This design was run with modified .lib files in place of the original ASAP7 PDK's. Gate delays, capacitances and power were changed (see the excerpt below), so these are not the results of the original ASAP7. The PDK's .lef, .gds and wire RC files are unchanged.

$ cat config.mk
export PLATFORM = asap7
export DESIGN_NAME = usb_rx_buffer_ctrl
export DESIGN_NICKNAME = d
export VERILOG_FILES = /design/src/rtl/usb_rx_buffer_ctrl.sv
export SDC_FILE = /design/constraint.sdc
export NUM_CORES = 2
export LEC_CHECK = 0
export ABC_AREA = 1
export BUFFER_PORTS_ARGS = -buffer_cell BUFx2_ASAP7_75t_R
export CAP_MARGIN = 20
export CORE_ASPECT_RATIO = 0.75
export CORE_MARGIN = 1
export CORE_UTILIZATION = 69
export CORNER = TC
export DETAILED_ROUTE_END_ITERATION = 8
export GPL_ROUTABILITY_DRIVEN = 0
export GPL_TIMING_DRIVEN = 0
export PLACE_DENSITY_LB_ADDON = 0.25
export SYNTH_ARGS = -nofsm -noshare
export SYNTH_HDL_FRONTEND = slang
export SYNTH_SLANG_ARGS = --single-unit
export TC_NLDM_LIB_FILES = /design/modified/asap7sc7p5t_AO_RVT_TT_nldm_211120.lib /design/modified/asap7sc7p5t_INVBUF_RVT_TT_nldm_220122.lib /design/modified/asap7sc7p5t_OA_RVT_TT_nldm_211120.lib /design/modified/asap7sc7p5t_SIMPLE_RVT_TT_nldm_211120.lib /design/modified/asap7sc7p5t_SEQ_RVT_TT_nldm_220123.lib
$ cat constraint.sdc
# times in ps, capacitances in fF
create_clock -name clock48_i -period 603 [get_ports clock48_i]
set_clock_uncertainty 15 [all_clocks]
set_input_delay 150.75 -clock clock48_i [delete_from_list [all_inputs] [get_ports clock48_i]]
set_output_delay 150.75 -clock clock48_i [all_outputs]
set_load 10 [all_outputs]
$ cat src/rtl/usb_rx_buffer_ctrl.sv
// USB receive packet buffer: two ping-pong banks shared between the USB receiver (writer)
// and the CPU (reader), with bank ownership as the only arbitration between the two ports.
module usb_rx_buffer_ctrl #(
    parameter int unsigned DEPTH  = 32,
    parameter int unsigned DROP_W = 8
) (
    input  logic                     clock48_i,
    input  logic                     reset_i,
    input  logic                     rx_start_i,
    input  logic                     rx_word_valid_i,
    input  logic [31:0]              rx_word_i,
    input  logic                     rx_end_i,
    input  logic                     rx_abort_i,
    input  logic [$clog2(DEPTH)-1:0] cpu_rd_addr_i,
    output logic [31:0]              cpu_rd_data_o,
    output logic                     packet_ready_o,
    output logic [$clog2(DEPTH):0]   packet_words_o,
    input  logic                     packet_release_i,
    output logic [DROP_W-1:0]        drop_count_o,
    output logic                     overflow_o
);

    localparam int unsigned AW = $clog2(DEPTH);
    localparam logic [AW:0] FullCnt = (AW+1)'(DEPTH);
    localparam logic [AW:0] CntOne  = (AW+1)'(1);

    typedef enum logic [1:0] {StIdle, StWrite, StDiscard} rx_st_e;
    typedef enum logic [1:0] {BkFree, BkFill, BkHeld} bank_st_e;

    rx_st_e            st_q, st_d;
    bank_st_e          bank_q [2];
    bank_st_e          bank_d [2];
    logic              cur_q, cur_d;
    logic [AW:0]       wr_cnt_q, wr_cnt_d;
    logic [AW:0]       len_q [2];
    logic [AW:0]       len_d [2];
    logic              rdyq_q [2];
    logic              rdyq_d [2];
    logic [1:0]        rdyq_cnt_q, rdyq_cnt_d;
    logic [DROP_W-1:0] drop_q, drop_d;
    logic              ovf_q, ovf_d;
    logic [31:0]       rd_data_q;
    logic [31:0]       mem_q [2*DEPTH];

    logic              mem_we;
    logic [AW:0]       mem_waddr;
    logic [AW:0]       cnt_inc;
    logic [AW:0]       fin_cnt;

    always_comb begin
        st_d       = st_q;
        bank_d     = bank_q;
        cur_d      = cur_q;
        wr_cnt_d   = wr_cnt_q;
        len_d      = len_q;
        rdyq_d     = rdyq_q;
        rdyq_cnt_d = rdyq_cnt_q;
        drop_d     = drop_q;
        ovf_d      = ovf_q;
        mem_we     = 1'b0;
        mem_waddr  = {cur_q, wr_cnt_q[AW-1:0]};
        cnt_inc    = wr_cnt_q + CntOne;
        fin_cnt    = wr_cnt_q;

        if (packet_release_i && (rdyq_cnt_q != 2'd0)) begin
            bank_d[rdyq_q[0]] = BkFree;
            rdyq_d[0]         = rdyq_q[1];
            rdyq_cnt_d        = rdyq_cnt_q - 2'd1;
        end

        // Allocation looks at bank_q, so a bank released this cycle is not reused until next cycle.
        unique case (st_q)
            StIdle, StDiscard: begin
                if (rx_start_i) begin
                    wr_cnt_d = '0;
                    if (bank_q[0] == BkFree) begin
                        cur_d     = 1'b0;
                        bank_d[0] = BkFill;
                        st_d      = StWrite;
                    end else if (bank_q[1] == BkFree) begin
                        cur_d     = 1'b1;
                        bank_d[1] = BkFill;
                        st_d      = StWrite;
                    end else begin
                        st_d = StDiscard;
                        if (drop_q != '1) drop_d = drop_q + DROP_W'(1);
                    end
                end else if ((st_q == StDiscard) && (rx_end_i || rx_abort_i)) begin
                    st_d = StIdle;
                end
            end
            StWrite: begin
                if (rx_abort_i) begin
                    bank_d[cur_q] = BkFree;
                    st_d          = StIdle;
                end else if (rx_start_i) begin
                    wr_cnt_d = '0;
                end else begin
                    if (rx_word_valid_i) begin
                        if (wr_cnt_q == FullCnt) begin
                            bank_d[cur_q] = BkFree;
                            ovf_d         = 1'b1;
                            st_d          = rx_end_i ? StIdle : StDiscard;
                        end else begin
                            mem_we   = 1'b1;
                            wr_cnt_d = cnt_inc;
                            fin_cnt  = cnt_inc;
                        end
                    end
                    if (rx_end_i && (st_d == StWrite)) begin
                        st_d = StIdle;
                        if (fin_cnt == '0) begin
                            bank_d[cur_q] = BkFree;
                        end else begin
                            bank_d[cur_q]             = BkHeld;
                            len_d[cur_q]              = fin_cnt;
                            rdyq_d[rdyq_cnt_d[0]]     = cur_q;
                            rdyq_cnt_d                = rdyq_cnt_d + 2'd1;
                        end
                    end
                end
            end
            default: st_d = StIdle;
        endcase
    end

    always_ff @(posedge clock48_i or posedge reset_i) begin
        if (reset_i) begin
            st_q       <= StIdle;
            bank_q[0]  <= BkFree;
            bank_q[1]  <= BkFree;
            cur_q      <= 1'b0;
            wr_cnt_q   <= '0;
            len_q[0]   <= '0;
            len_q[1]   <= '0;
            rdyq_q[0]  <= 1'b0;
            rdyq_q[1]  <= 1'b0;
            rdyq_cnt_q <= 2'd0;
            drop_q     <= '0;
            ovf_q      <= 1'b0;
            rd_data_q  <= '0;
        end else begin
            st_q       <= st_d;
            bank_q     <= bank_d;
            cur_q      <= cur_d;
            wr_cnt_q   <= wr_cnt_d;
            len_q      <= len_d;
            rdyq_q     <= rdyq_d;
            rdyq_cnt_q <= rdyq_cnt_d;
            drop_q     <= drop_d;
            ovf_q      <= ovf_d;
            rd_data_q  <= mem_q[{rdyq_q[0], cpu_rd_addr_i}];
        end
    end

    // Packet storage carries no reset; contents are only meaningful for HELD banks.
    always_ff @(posedge clock48_i) begin
        if (mem_we) mem_q[mem_waddr] <= rx_word_i;
    end

    assign cpu_rd_data_o  = rd_data_q;
    assign packet_ready_o = (rdyq_cnt_q != 2'd0);
    assign packet_words_o = packet_ready_o ? len_q[rdyq_q[0]] : '0;
    assign drop_count_o   = drop_q;
    assign overflow_o     = ovf_q;

endmodule

$ cat asap7_excerpts/config.mk
# Some lines of asap7/config.mk
# The design's config.mk overrides what is set with ?=.
export DONT_USE_CELLS          = *x1p*_ASAP7* *xp*_ASAP7*
export DONT_USE_CELLS          += SDF* ICG*
export MIN_ROUTING_LAYER       ?= M2
export MIN_CLK_ROUTING_LAYER   ?= M4
export MAX_ROUTING_LAYER       ?= M7
$ cat asap7_excerpts/tech.lef
# Some lines of asap7/lef/asap7_tech_1x_201209.lef
LAYER M1
  TYPE ROUTING ;
  DIRECTION VERTICAL ;
  PITCH 0.036 ;
  WIDTH 0.018 ;
END M1
LAYER M2
  TYPE ROUTING ;
  DIRECTION HORIZONTAL ;
  WIDTH 0.018 ;
  PITCH 0.045 0.036 ;
END M2
LAYER M3
  TYPE ROUTING ;
  DIRECTION VERTICAL ;
  PITCH 0.036 ;
  WIDTH 0.018 ;
END M3
LAYER M4
  TYPE ROUTING ;
  DIRECTION HORIZONTAL ;
  PITCH 0.048 ;
  WIDTH 0.024 ;
END M4
LAYER M5
  TYPE ROUTING ;
  DIRECTION VERTICAL ;
  PITCH 0.048 ;
  WIDTH 0.024 ;
END M5
LAYER M6
  TYPE ROUTING ;
  DIRECTION HORIZONTAL ;
  PITCH 0.064 ;
  WIDTH 0.032 ;
END M6
LAYER M7
  TYPE ROUTING ;
  DIRECTION VERTICAL ;
  PITCH 0.064 ;
  WIDTH 0.032 ;
  TYPE ROUTING ;
  DIRECTION VERTICAL ;
END M7
# Some lines of asap7/lef/asap7sc7p5t_28_R_1x_220121a.lef
SITE asap7sc7p5t
  CLASS CORE ;
  SIZE 0.054 BY 0.270 ;
END asap7sc7p5t
$ cat asap7_excerpts/setRC.tcl
# Some lines of asap7/setRC.tcl
# kohm/um and fF/um, for estimates until the routed wires are extracted.
set_layer_rc -layer M2 -resistance 4.62311E-02 -capacitance 1.84542E-01
set_layer_rc -layer M3 -resistance 3.63251E-02 -capacitance 1.53955E-01
set_layer_rc -layer M4 -resistance 2.03083E-02 -capacitance 1.89434E-01
set_layer_rc -layer M5 -resistance 1.93005E-02 -capacitance 1.71593E-01
set_layer_rc -layer M6 -resistance 1.18619E-02 -capacitance 1.76146E-01
set_layer_rc -layer M7 -resistance 1.25311E-02 -capacitance 1.47030E-01
set_wire_rc -signal -resistance 3.23151E-02 -capacitance 1.73323E-01
set_wire_rc -clock -resistance 5.13971E-02 -capacitance 1.44549E-01
$ cat asap7_excerpts/modified/cells.lib
/* Modified .lib (not the original ASAP7 values) */
/* Excerpt of the modified library that the flow read. It holds, for a selection of cell families,
   the type with the most instances after synthesis. It also covers part of the worst setup path
   after synthesis. Delay tables are given for some arcs of that path, cut to the rows and columns
   near its slews and loads. Further tables are examples, with their first few index points only.
   Units and nominal conditions, the same in each file, are given once. Other cells, attributes and
   tables are omitted. */
/* /design/modified/asap7sc7p5t_AO_RVT_TT_nldm_211120.lib (modified) */
library (asap7sc7p5t_AO_RVT_TT_nldm_211120) {
  delay_model : table_lookup;
  capacitive_load_unit (1,ff);
  leakage_power_unit : "1pW";
  time_unit : "1ps";
  voltage_unit : "1V";
  input_threshold_pct_fall : 50;
  input_threshold_pct_rise : 50;
  nom_voltage : 0.7;
  output_threshold_pct_fall : 50;
  output_threshold_pct_rise : 50;
  slew_lower_threshold_pct_fall : 10;
  slew_lower_threshold_pct_rise : 10;
  slew_upper_threshold_pct_fall : 90;
  slew_upper_threshold_pct_rise : 90;
  lu_table_template (delay_template_7x7_x1) {
    variable_1 : input_net_transition;
    variable_2 : total_output_net_capacitance;
  }
  power_lut_template (power_template_7x7_x1) {
    variable_1 : input_transition_time;
    variable_2 : total_output_net_capacitance;
  }
  cell (AO21x1_ASAP7_75t_R) {
    area : 0.08748;
    leakage_power () {
      value : 126.186;
    }
    pin (Y) {
      direction : output;
      function : "(A1 * A2) + (B)";
      internal_power () {
        related_pin : "B";
        when : "(!A1 * !A2)";
        rise_power (power_template_7x7_x1) {
          index_1 ("5, 10");
          index_2 ("0.72, 1.44, 2.88");
          values ( \
            "0.0980398, 0.101972, 0.105192", \
            "0.0940046, 0.0977149, 0.101053" \
          );
        }
      }
    }
    pin (A1) {
      direction : input;
      capacitance : 0.544905;
    }
    pin (A2) {
      direction : input;
      capacitance : 0.55862;
    }
    pin (B) {
      direction : input;
      capacitance : 0.559322;
    }
  }
  cell (AOI21x1_ASAP7_75t_R) {
    area : 0.11664;
    pin (Y) {
      direction : output;
      function : "(!A1 * !B) + (!A2 * !B)";
      timing () {
        related_pin : "A1";
        timing_sense : negative_unate;
        timing_type : combinational;
        cell_rise (delay_template_7x7_x1) {
          index_1 ("20, 40, 80");
          index_2 ("0.72, 1.44");
          values ( \
            "18.8563, 23.5806", \
            "23.2627, 28.8813", \
            "29.4556, 36.6867" \
          );
        }
      }
    }
    pin (A1) {
      direction : input;
      capacitance : 1.09027;
    }
    pin (A2) {
      direction : input;
      capacitance : 0.944023;
    }
    pin (B) {
      direction : input;
      capacitance : 1.11168;
    }
  }
}
/* /design/modified/asap7sc7p5t_INVBUF_RVT_TT_nldm_220122.lib (modified) */
library (asap7sc7p5t_INVBUF_RVT_TT_nldm_211120) {
  lu_table_template (delay_template_7x7_x1) {
    variable_1 : input_net_transition;
    variable_2 : total_output_net_capacitance;
  }
  cell (BUFx2_ASAP7_75t_R) {
    area : 0.0729;
    leakage_power () {
      value : 105.048;
    }
    pin (Y) {
      direction : output;
      function : "A";
    }
    pin (A) {
      direction : input;
      capacitance : 0.406052;
    }
  }
  cell (BUFx6f_ASAP7_75t_R) {
    area : 0.1458;
    pin (Y) {
      direction : output;
      function : "A";
      timing () {
        related_pin : "A";
        timing_sense : positive_unate;
        timing_type : combinational;
        cell_rise (delay_template_7x7_x1) {
          index_1 ("10, 20, 40");
          index_2 ("5.76, 11.52, 23.04, 46.08");
          values ( \
            "19.0248, 23.3259, 31.352, 47.0351", \
            "22.3535, 26.6368, 34.6557, 50.2533", \
            "27.4626, 31.793, 39.852, 55.4829" \
          );
        }
      }
    }
    pin (A) {
      direction : input;
      capacitance : 0.914181;
    }
  }
  cell (INVx1_ASAP7_75t_R) {
    area : 0.04374;
    leakage_power () {
      value : 72.6455;
    }
    pin (Y) {
      direction : output;
      function : "!A";
      timing () {
        related_pin : "A";
        timing_sense : negative_unate;
        timing_type : combinational;
        cell_rise (delay_template_7x7_x1) {
          index_1 ("5, 10");
          index_2 ("0.72, 1.44, 2.88");
          values ( \
            "6.63086, 9.4476, 14.9525", \
            "8.35139, 11.1513, 16.6204" \
          );
        }
      }
    }
    pin (A) {
      direction : input;
      capacitance : 0.495942;
    }
  }
}
/* /design/modified/asap7sc7p5t_OA_RVT_TT_nldm_211120.lib (modified) */
library (asap7sc7p5t_OA_RVT_TT_nldm_211120) {
  lu_table_template (delay_template_7x7_x1) {
    variable_1 : input_net_transition;
    variable_2 : total_output_net_capacitance;
  }
  cell (OAI21x1_ASAP7_75t_R) {
    area : 0.11664;
    leakage_power () {
      value : 135.882;
    }
    pin (Y) {
      direction : output;
      function : "(!A1 * !A2) + (!B)";
      timing () {
        related_pin : "A1";
        timing_sense : negative_unate;
        timing_type : combinational;
        cell_rise (delay_template_7x7_x1) {
          index_1 ("5, 10, 20");
          index_2 ("0.72, 1.44, 2.88");
          values ( \
            "15.4974, 19.7721, 28.2558", \
            "17.7729, 22.0905, 30.6278", \
            "22.4928, 27.0345, 35.6014" \
          );
        }
      }
    }
    pin (A1) {
      direction : input;
      capacitance : 0.967788;
    }
    pin (A2) {
      direction : input;
      capacitance : 0.828672;
    }
    pin (B) {
      direction : input;
      capacitance : 1.0881;
    }
  }
}
/* /design/modified/asap7sc7p5t_SIMPLE_RVT_TT_nldm_211120.lib (modified) */
library (asap7sc7p5t_SIMPLE_RVT_TT_nldm_211120) {
  lu_table_template (delay_template_7x7_x1) {
    variable_1 : input_net_transition;
    variable_2 : total_output_net_capacitance;
  }
  power_lut_template (power_template_7x7_x1) {
    variable_1 : input_transition_time;
    variable_2 : total_output_net_capacitance;
  }
  cell (AND3x1_ASAP7_75t_R) {
    area : 0.08748;
    leakage_power () {
      value : 76.5776;
    }
    pin (Y) {
      direction : output;
      function : "(A * B * C)";
      timing () {
        related_pin : "A";
        timing_sense : positive_unate;
        timing_type : combinational;
        cell_rise (delay_template_7x7_x1) {
          index_1 ("5, 10, 20");
          index_2 ("0.72, 1.44");
          values ( \
            "31.7596, 37.2441", \
            "33.6386, 39.1916", \
            "37.7944, 43.1878" \
          );
        }
      }
    }
    pin (A) {
      direction : input;
      capacitance : 0.57796;
    }
    pin (B) {
      direction : input;
      capacitance : 0.541955;
    }
    pin (C) {
      direction : input;
      capacitance : 0.541244;
    }
  }
  cell (NAND2x1_ASAP7_75t_R) {
    area : 0.08748;
    leakage_power () {
      value : 78.4625;
    }
    pin (Y) {
      direction : output;
      function : "(!A) + (!B)";
      timing () {
        related_pin : "A";
        timing_sense : negative_unate;
        timing_type : combinational;
        cell_rise (delay_template_7x7_x1) {
          index_1 ("10, 20, 40");
          index_2 ("0.72, 1.44, 2.88, 5.76");
          values ( \
            "12.2134, 15.3055, 21.1254, 32.7102", \
            "15.9082, 18.942, 24.834, 36.4182", \
            "21.5448, 25.5735, 32.4667, 44.1588" \
          );
        }
      }
      timing () {
        related_pin : "B";
        timing_sense : negative_unate;
        timing_type : combinational;
        cell_rise (delay_template_7x7_x1) {
          index_1 ("10, 20, 40, 80");
          index_2 ("2.88, 5.76, 11.52");
          values ( \
            "19.2327, 30.8981, 53.9256", \
            "22.878, 34.4919, 57.6577", \
            "30.1851, 42.2344, 65.2478", \
            "41.0929, 56.4413, 80.1828" \
          );
        }
      }
      internal_power () {
        related_pin : "B";
        rise_power (power_template_7x7_x1) {
          index_1 ("5, 10");
          index_2 ("0.72, 1.44, 2.88");
          values ( \
            "0.16675, 0.173383, 0.178755", \
            "0.16019, 0.165387, 0.171398" \
          );
        }
      }
    }
    pin (A) {
      direction : input;
      capacitance : 1.00999;
    }
    pin (B) {
      direction : input;
      capacitance : 1.01014;
    }
  }
  cell (NOR2x1_ASAP7_75t_R) {
    area : 0.08748;
    leakage_power () {
      value : 64.009;
    }
    pin (Y) {
      direction : output;
      function : "(!A * !B)";
      timing () {
        related_pin : "B";
        timing_sense : negative_unate;
        timing_type : combinational;
        cell_fall (delay_template_7x7_x1) {
          index_1 ("40, 80");
          index_2 ("0.72, 1.44");
          values ( \
            "22.1535, 28.3829", \
            "29.2732, 37.6427" \
          );
        }
      }
    }
    pin (A) {
      direction : input;
      capacitance : 0.720979;
    }
    pin (B) {
      direction : input;
      capacitance : 0.73237;
    }
  }
  cell (OR3x1_ASAP7_75t_R) {
    area : 0.08748;
    leakage_power () {
      value : 75.0777;
    }
    pin (Y) {
      direction : output;
      function : "(A) + (B) + (C)";
      timing () {
        related_pin : "A";
        timing_sense : positive_unate;
        timing_type : combinational;
        cell_rise (delay_template_7x7_x1) {
          index_1 ("5, 10");
          index_2 ("0.72, 1.44");
          values ( \
            "23.6824, 29.1297", \
            "26.6651, 32.1021" \
          );
        }
      }
    }
    pin (A) {
      direction : input;
      capacitance : 0.561934;
    }
    pin (B) {
      direction : input;
      capacitance : 0.525409;
    }
    pin (C) {
      direction : input;
      capacitance : 0.525681;
    }
  }
  cell (TIEHIx1_ASAP7_75t_R) {
    area : 0.04374;
    leakage_power () {
      value : 0.824223;
    }
    pin (H) {
      direction : output;
      function : "1";
    }
  }
  cell (XOR2x2_ASAP7_75t_R) {
    area : 0.16038;
    leakage_power () {
      value : 227.33;
    }
    pin (Y) {
      direction : output;
      function : "(A * !B) + (!A * B)";
      timing () {
        related_pin : "A";
        timing_sense : positive_unate;
        timing_type : combinational;
        when : "!B";
        cell_rise (delay_template_7x7_x1) {
          index_1 ("5, 10, 20");
          index_2 ("1.44, 2.88");
          values ( \
            "30.2365, 35.3645", \
            "31.8199, 36.9444", \
            "34.7559, 39.8565" \
          );
        }
      }
    }
    pin (A) {
      direction : input;
      capacitance : 0.893212;
    }
    pin (B) {
      direction : input;
      capacitance : 0.94287;
    }
  }
}
/* /design/modified/asap7sc7p5t_SEQ_RVT_TT_nldm_220123.lib (modified) */
library (asap7sc7p5t_SEQ_RVT_TT_nldm_220123) {
  lu_table_template (delay_template_7x7) {
    variable_1 : input_net_transition;
    variable_2 : total_output_net_capacitance;
  }
  power_lut_template (passive_power_template_7x1) {
    variable_1 : input_transition_time;
  }
  cell (DFFHQNx1_ASAP7_75t_R) {
    area : 0.2916;
    leakage_power () {
      value : 310.145;
    }
    pin (QN) {
      direction : output;
      function : "IQN";
      timing () {
        related_pin : "CLK";
        timing_sense : non_unate;
        timing_type : rising_edge;
        cell_rise (delay_template_7x7) {
          index_1 ("5, 10, 20");
          index_2 ("0.72, 1.44");
          values ( \
            "45.9479, 50.7233", \
            "47.6391, 52.4199", \
            "50.8322, 55.6144" \
          );
        }
      }
    }
    pin (CLK) {
      direction : input;
      capacitance : 0.375041;
      internal_power () {
        when : "(!D * !QN)";
        fall_power (passive_power_template_7x1) {
          index_1 ("5, 10");
          values ( \
            "0.728773, 0.724414" \
          );
        }
      }
    }
    pin (D) {
      direction : input;
      capacitance : 0.441469;
    }
    ff (IQN,IQNN) {
      clocked_on : "CLK";
      next_state : "!D";
    }
  }
}
(results with the modified .lib)
=== Cells and area after synthesis, for the excerpt's cell types ===
{| class="wikitable"
|+ Cells by type
! library cell !! number !! total area (um^2)
|-
| NAND2x1 || 2847 || 249.056
|-
| INVx1 || 2084 || 91.154
|-
| DFFHQNx1 || 2048 || 597.197
|-
| AO21x1 || 1898 || 166.037
|-
| NOR2x1 || 1326 || 115.998
|-
| OAI21x1 || 901 || 105.093
|-
| BUFx2 || 676 || 49.280
|-
| BUFx6f || 72 || 10.498
|-
| XOR2x2 || 9 || 1.443
|-
| AND3x1 || 9 || 0.787
|-
| OR3x1 || 3 || 0.262
|-
| AOI21x1 || 2 || 0.233
|-
| TIEHIx1 || 1 || 0.044
|-
| other types (20) || 1817 || 261.696
|-
| total || 13693 || 1648.779
|}

=== Worst setup path after synthesis, arc by arc ===
Ideal clock, no wire load.

* Path type: in2reg
* Input arrival: 150.8 ps

{| class="wikitable"
|+ Arc by arc
! library cell !! pins !! edge in and out !! input transition (ps) !! fanout !! load capacitance (fF) !! cell delay (ps) !! output arrival (ps)
|-
| BUFx2 || A -> Y || fall -> fall || 0.0 || 4 || 3.73 || 21.6 || 172.3
|-
| NAND2x1 || A -> Y || fall -> rise || 17.3 || 5 || 3.80 || 27.5 || 199.8
|-
| NOR2x1 || A -> Y || rise -> fall || 41.0 || 2 || 1.51 || 32.6 || 232.4
|-
| NAND2x1 || B -> Y || fall -> rise || 33.3 || 4 || 2.92 || 27.9 || 260.3
|-
| NAND2x1 || B -> Y || rise -> fall || 35.7 || 1 || 0.97 || 13.8 || 274.1
|-
| NAND2x1 || A -> Y || fall -> rise || 15.9 || 5 || 4.30 || 29.0 || 303.1
|-
| NOR2x1 || B -> Y || rise -> fall || 45.2 || 1 || 1.09 || 26.4 || 329.6
|-
| AOI21x1 || A1 -> Y || fall -> rise || 27.1 || 1 || 0.91 || 21.8 || 351.3
|-
| BUFx6f || A -> Y || rise -> rise || 27.9 || 10 || 13.49 || 30.0 || 381.4
|-
| BUFx6f || A -> Y || rise -> rise || 24.6 || 10 || 13.18 || 29.0 || 410.4
|-
| NAND3x1 || A -> Y || rise -> fall || 24.0 || 1 || 0.97 || 12.2 || 422.6
|-
| NAND2x1 || A -> Y || fall -> rise || 18.2 || 1 || 0.44 || 14.1 || 436.6
|}

* Arrival time: 436.6 ps
* Required time: 566.3 ps
* Path slack: 129.7 ps

(results with the modified .lib)
==> results_dict.tcl <==
set metrics [dict create \
    outcome "completed" \
    io_buffers 86 \
    intPower_mw 8.08 \
    endpoint_kind "output pin" \
    avgSynthCellArea_um2 0.120 \
    r2r_cells 9 \
    seq_area_um2 624 \
    setup_viol 0 \
    cts_resized 0 \
    final_nets 14000 \
    grt_pass1_vias 109000 \
    tns_ps 0 \
    clk_pin_slew_ps 14 \
    pwr-share-comb_pct 14.2 \
    grt_usage_pct 26.9 \
    vias 133000 \
    final_core_util_pct 73.0 \
    async_flop_share_pct 3.31 \
    cts_setup_buffers 0 \
    start_util_pct 69.4 \
    r2r-start "st_q[0]" \
    cts-root-buf "BUFx16f" \
    power_switching_mw 2.46 \
    netSwitchingFraction_pct 23.3 \
    grt_pass1_wl_mm 79.6 \
    tightest_slew_ps 193 \
    regToRegEndpoint "mem_q[41][19]" \
    crit_path_end "packet_words_o[2]" \
    cts_sinks 2118 \
    fin_crit_sh_pct 92.7 \
    power-per-cell-area_nw_per_um2 6090 \
    worst_ep_arrival_time_ps 393 \
    layout_min_cycle_time_ps 559 \
    synth_cells 13700 \
    io_pins 92 \
    multi_input_area_um2 846 \
    power_frac_seq_pct 53.2 \
    die_y_um 44.3 \
    hold_ws_ps 37.5 \
    drt_pass1_iterations 7 \
    ys.flop_type "DFFHQNx1" \
    ys.warnings.count 1 \
    dp_hpwl_mm 44.2 \
    insertion_delay_ps 116 \
    grt_start_max_net_pins 31 \
    cts_max_path_buffers 3 \
    grt_overflow_total 0 \
    slew_headroom_pct 39.7 \
    drcViolationCount 0 \
    placed_area_um2 1670 \
    min_path_type "in2async" \
    post-place-ws_ps -4.70 \
    ctsHoldBuffers 0 \
    fin_cells 14500 \
    syn_area_um2 1650 \
    p_leak_nw 1760 \
    worstSetupStartpointType "flip-flop" \
    drive_gt1_share_pct 12.9 \
    avgRoutedWirePerCell_um 4.18 \
    cts_tree "done" \
    startpoint "rdyq_q[1]" \
    fp.dieW_um 58.4 \
    ys_seq_elements 2118 \
    r2r_slack_ps 61 \
    ys_types 33 \
    drv_slew 0 \
    coreArea_um2 2370 \
    fillers 11600 \
    hold_viol 0 \
    placedCellCount 14300 \
    final_area_um2 1730 \
    cts_max_level 3 \
    row_count 156 \
    syn_to_final_growth_pct 5.08 \
    die_area_um2 2590 \
    antenna_cells 0 \
    via_per_inst 9.13 \
    crit_path_max_fanout 10 \
    setup_ws_ps 44.0 \
    cts-buffers-inserted 118 \
    clkPwrFrac_pct 32.5 \
    fin_total_pwr_mw 10.5 \
    wirelength_mm 60.7 \
    critPathKind "reg2out" \
    rsz0062_at_grt "no" \
    drt_iter0_markers 3678 \
    ys_seq_area_share_pct 37.8 \
    peakVddDrop_mv 3.77 \
    cap_violations 0 \
    cp.required_ps 437 \
    max_clock_freq_mhz 1790 \
    final_antenna_net_count 0 \
]
-- flip-flops by register name, summed over array words and instances, names as in the netlist --
| name | flops |
|---|---|
| rdyq_q | 2 |
| wr_cnt_q | 6 |
| rdyq_cnt_q | 2 |
| cur_q | 1 |
| bank_q | 4 |
| st_q | 2 |
| drop_count_o | 8 |
| overflow_o | 1 |
| cpu_rd_data_o | 32 |
| mem_q | 2048 |
| len_q | 12 |
-- cell usage in the layout, fill, tap and decap left out, types with 9 or more instances in the layout --
cell | synthesis | final
DFFHQNx1 | 2048 | 2048
INVx4 | 0 | 11
BUFx4f | 18 | 38
NAND2x1 | 2847 | 2847
BUFx24 | 0 | 118
XOR2x2 | 9 | 9
INVx2 | 6 | 23
BUFx2 | 676 | 783
BUFx6f | 72 | 72
OA21x2 | 44 | 44
INVx3 | 3 | 22
AO21x1 | 1898 | 1898
TIEHIx1 | 1 | 70
BUFx3 | 276 | 277
AO21x2 | 311 | 311
INVx1 | 2084 | 2083
NAND2x2 | 64 | 64
NAND3x1 | 985 | 985
AND3x1 | 9 | 9
NOR2x1 | 1326 | 1326
OAI21x1 | 901 | 901
DFFASRHQNx1 | 70 | 70
-- how the worst min path moves through the flow --
stage,cells after the start,endpoint,startpoint
after floorplan,1,st_q[1],st_q[1]
final,2,drop_count_o[2],reset_i
after global placement,1,st_q[1],st_q[1]
after detailed placement,1,st_q[1],st_q[1]
after CTS,2,drop_count_o[2],reset_i
after global routing,2,drop_count_o[2],reset_i
-- final cells by class --
type                            instances  area share (%)
Multi-Input combinational cell       8426            48.8
Timing Repair Buffer                   88           0.399
Clock inverter                         51           0.234
Tie cell                               70           0.177
Sequential cell                      2118            36.0
Tap cell                              470           0.791
Inverter                             2093            5.30
Clock buffer                          162            3.23
Buffer                               1055            5.05
-- layer usage --
layer / up-vias / wire [um] / global-route usage, %
M1: 42700 / - / -
M4: 3253 / 13900 / 18.0
M5: 772 / 4260 / 10.7
M3: 16800 / 25600 / 49.3
M2: 69100 / 15400 / 53.6
M6: 92 / 1470 / 3.72
M7: - / 117 / 0.252
-- cells in the mapped netlist (8+ instances only) --
cell type    count  area [um2]
INVx1         2084        91.2
BUFx4f          18        2.10
AO21x1        1898         166
DFFASRHQNx1     70        26.5
BUFx5            8       0.933
AO21x2         311        31.7
NAND2x2         64        9.33
NAND2x1       2847         249
BUFx6f          72        10.5
AND3x1           9       0.787
OA21x2          44        4.49
NOR2x1        1326         116
BUFx3          276        24.1
BUFx2          676        49.3
DFFHQNx1      2048         597
XOR2x2           9        1.44
OAI21x1        901         105
NAND3x1        985         158
-- power groups by stage --
stage,logic [mW],clock network (mW),registers [mW]
CTS,1.44,3.35,5.63
global route,1.49,3.47,5.61
floorplan,1.06,0,5.78
global placement,1.42,0,5.78
finish,1.50,3.43,5.61
detailed placement,1.43,0,5.78
-- logic make-up after synthesis --
kind of cell,share of synthesized area (%)
other,0.00265
and+or+nand+nor,32.5
xor gates and xnor gates,0.0973
DFF,37.8
AOI/OAI and AO/OA,18.7
buffers and inverters,10.9
-- critical path: stages, from the launching register on --
cell         delay (ps)
DFFASRHQNx1          57
BUFx2                40
BUFx2                61
OA211x2              66
BUFx2                20
BUFx2                36
Note: power is estimated with default switching activity, not from simulation.
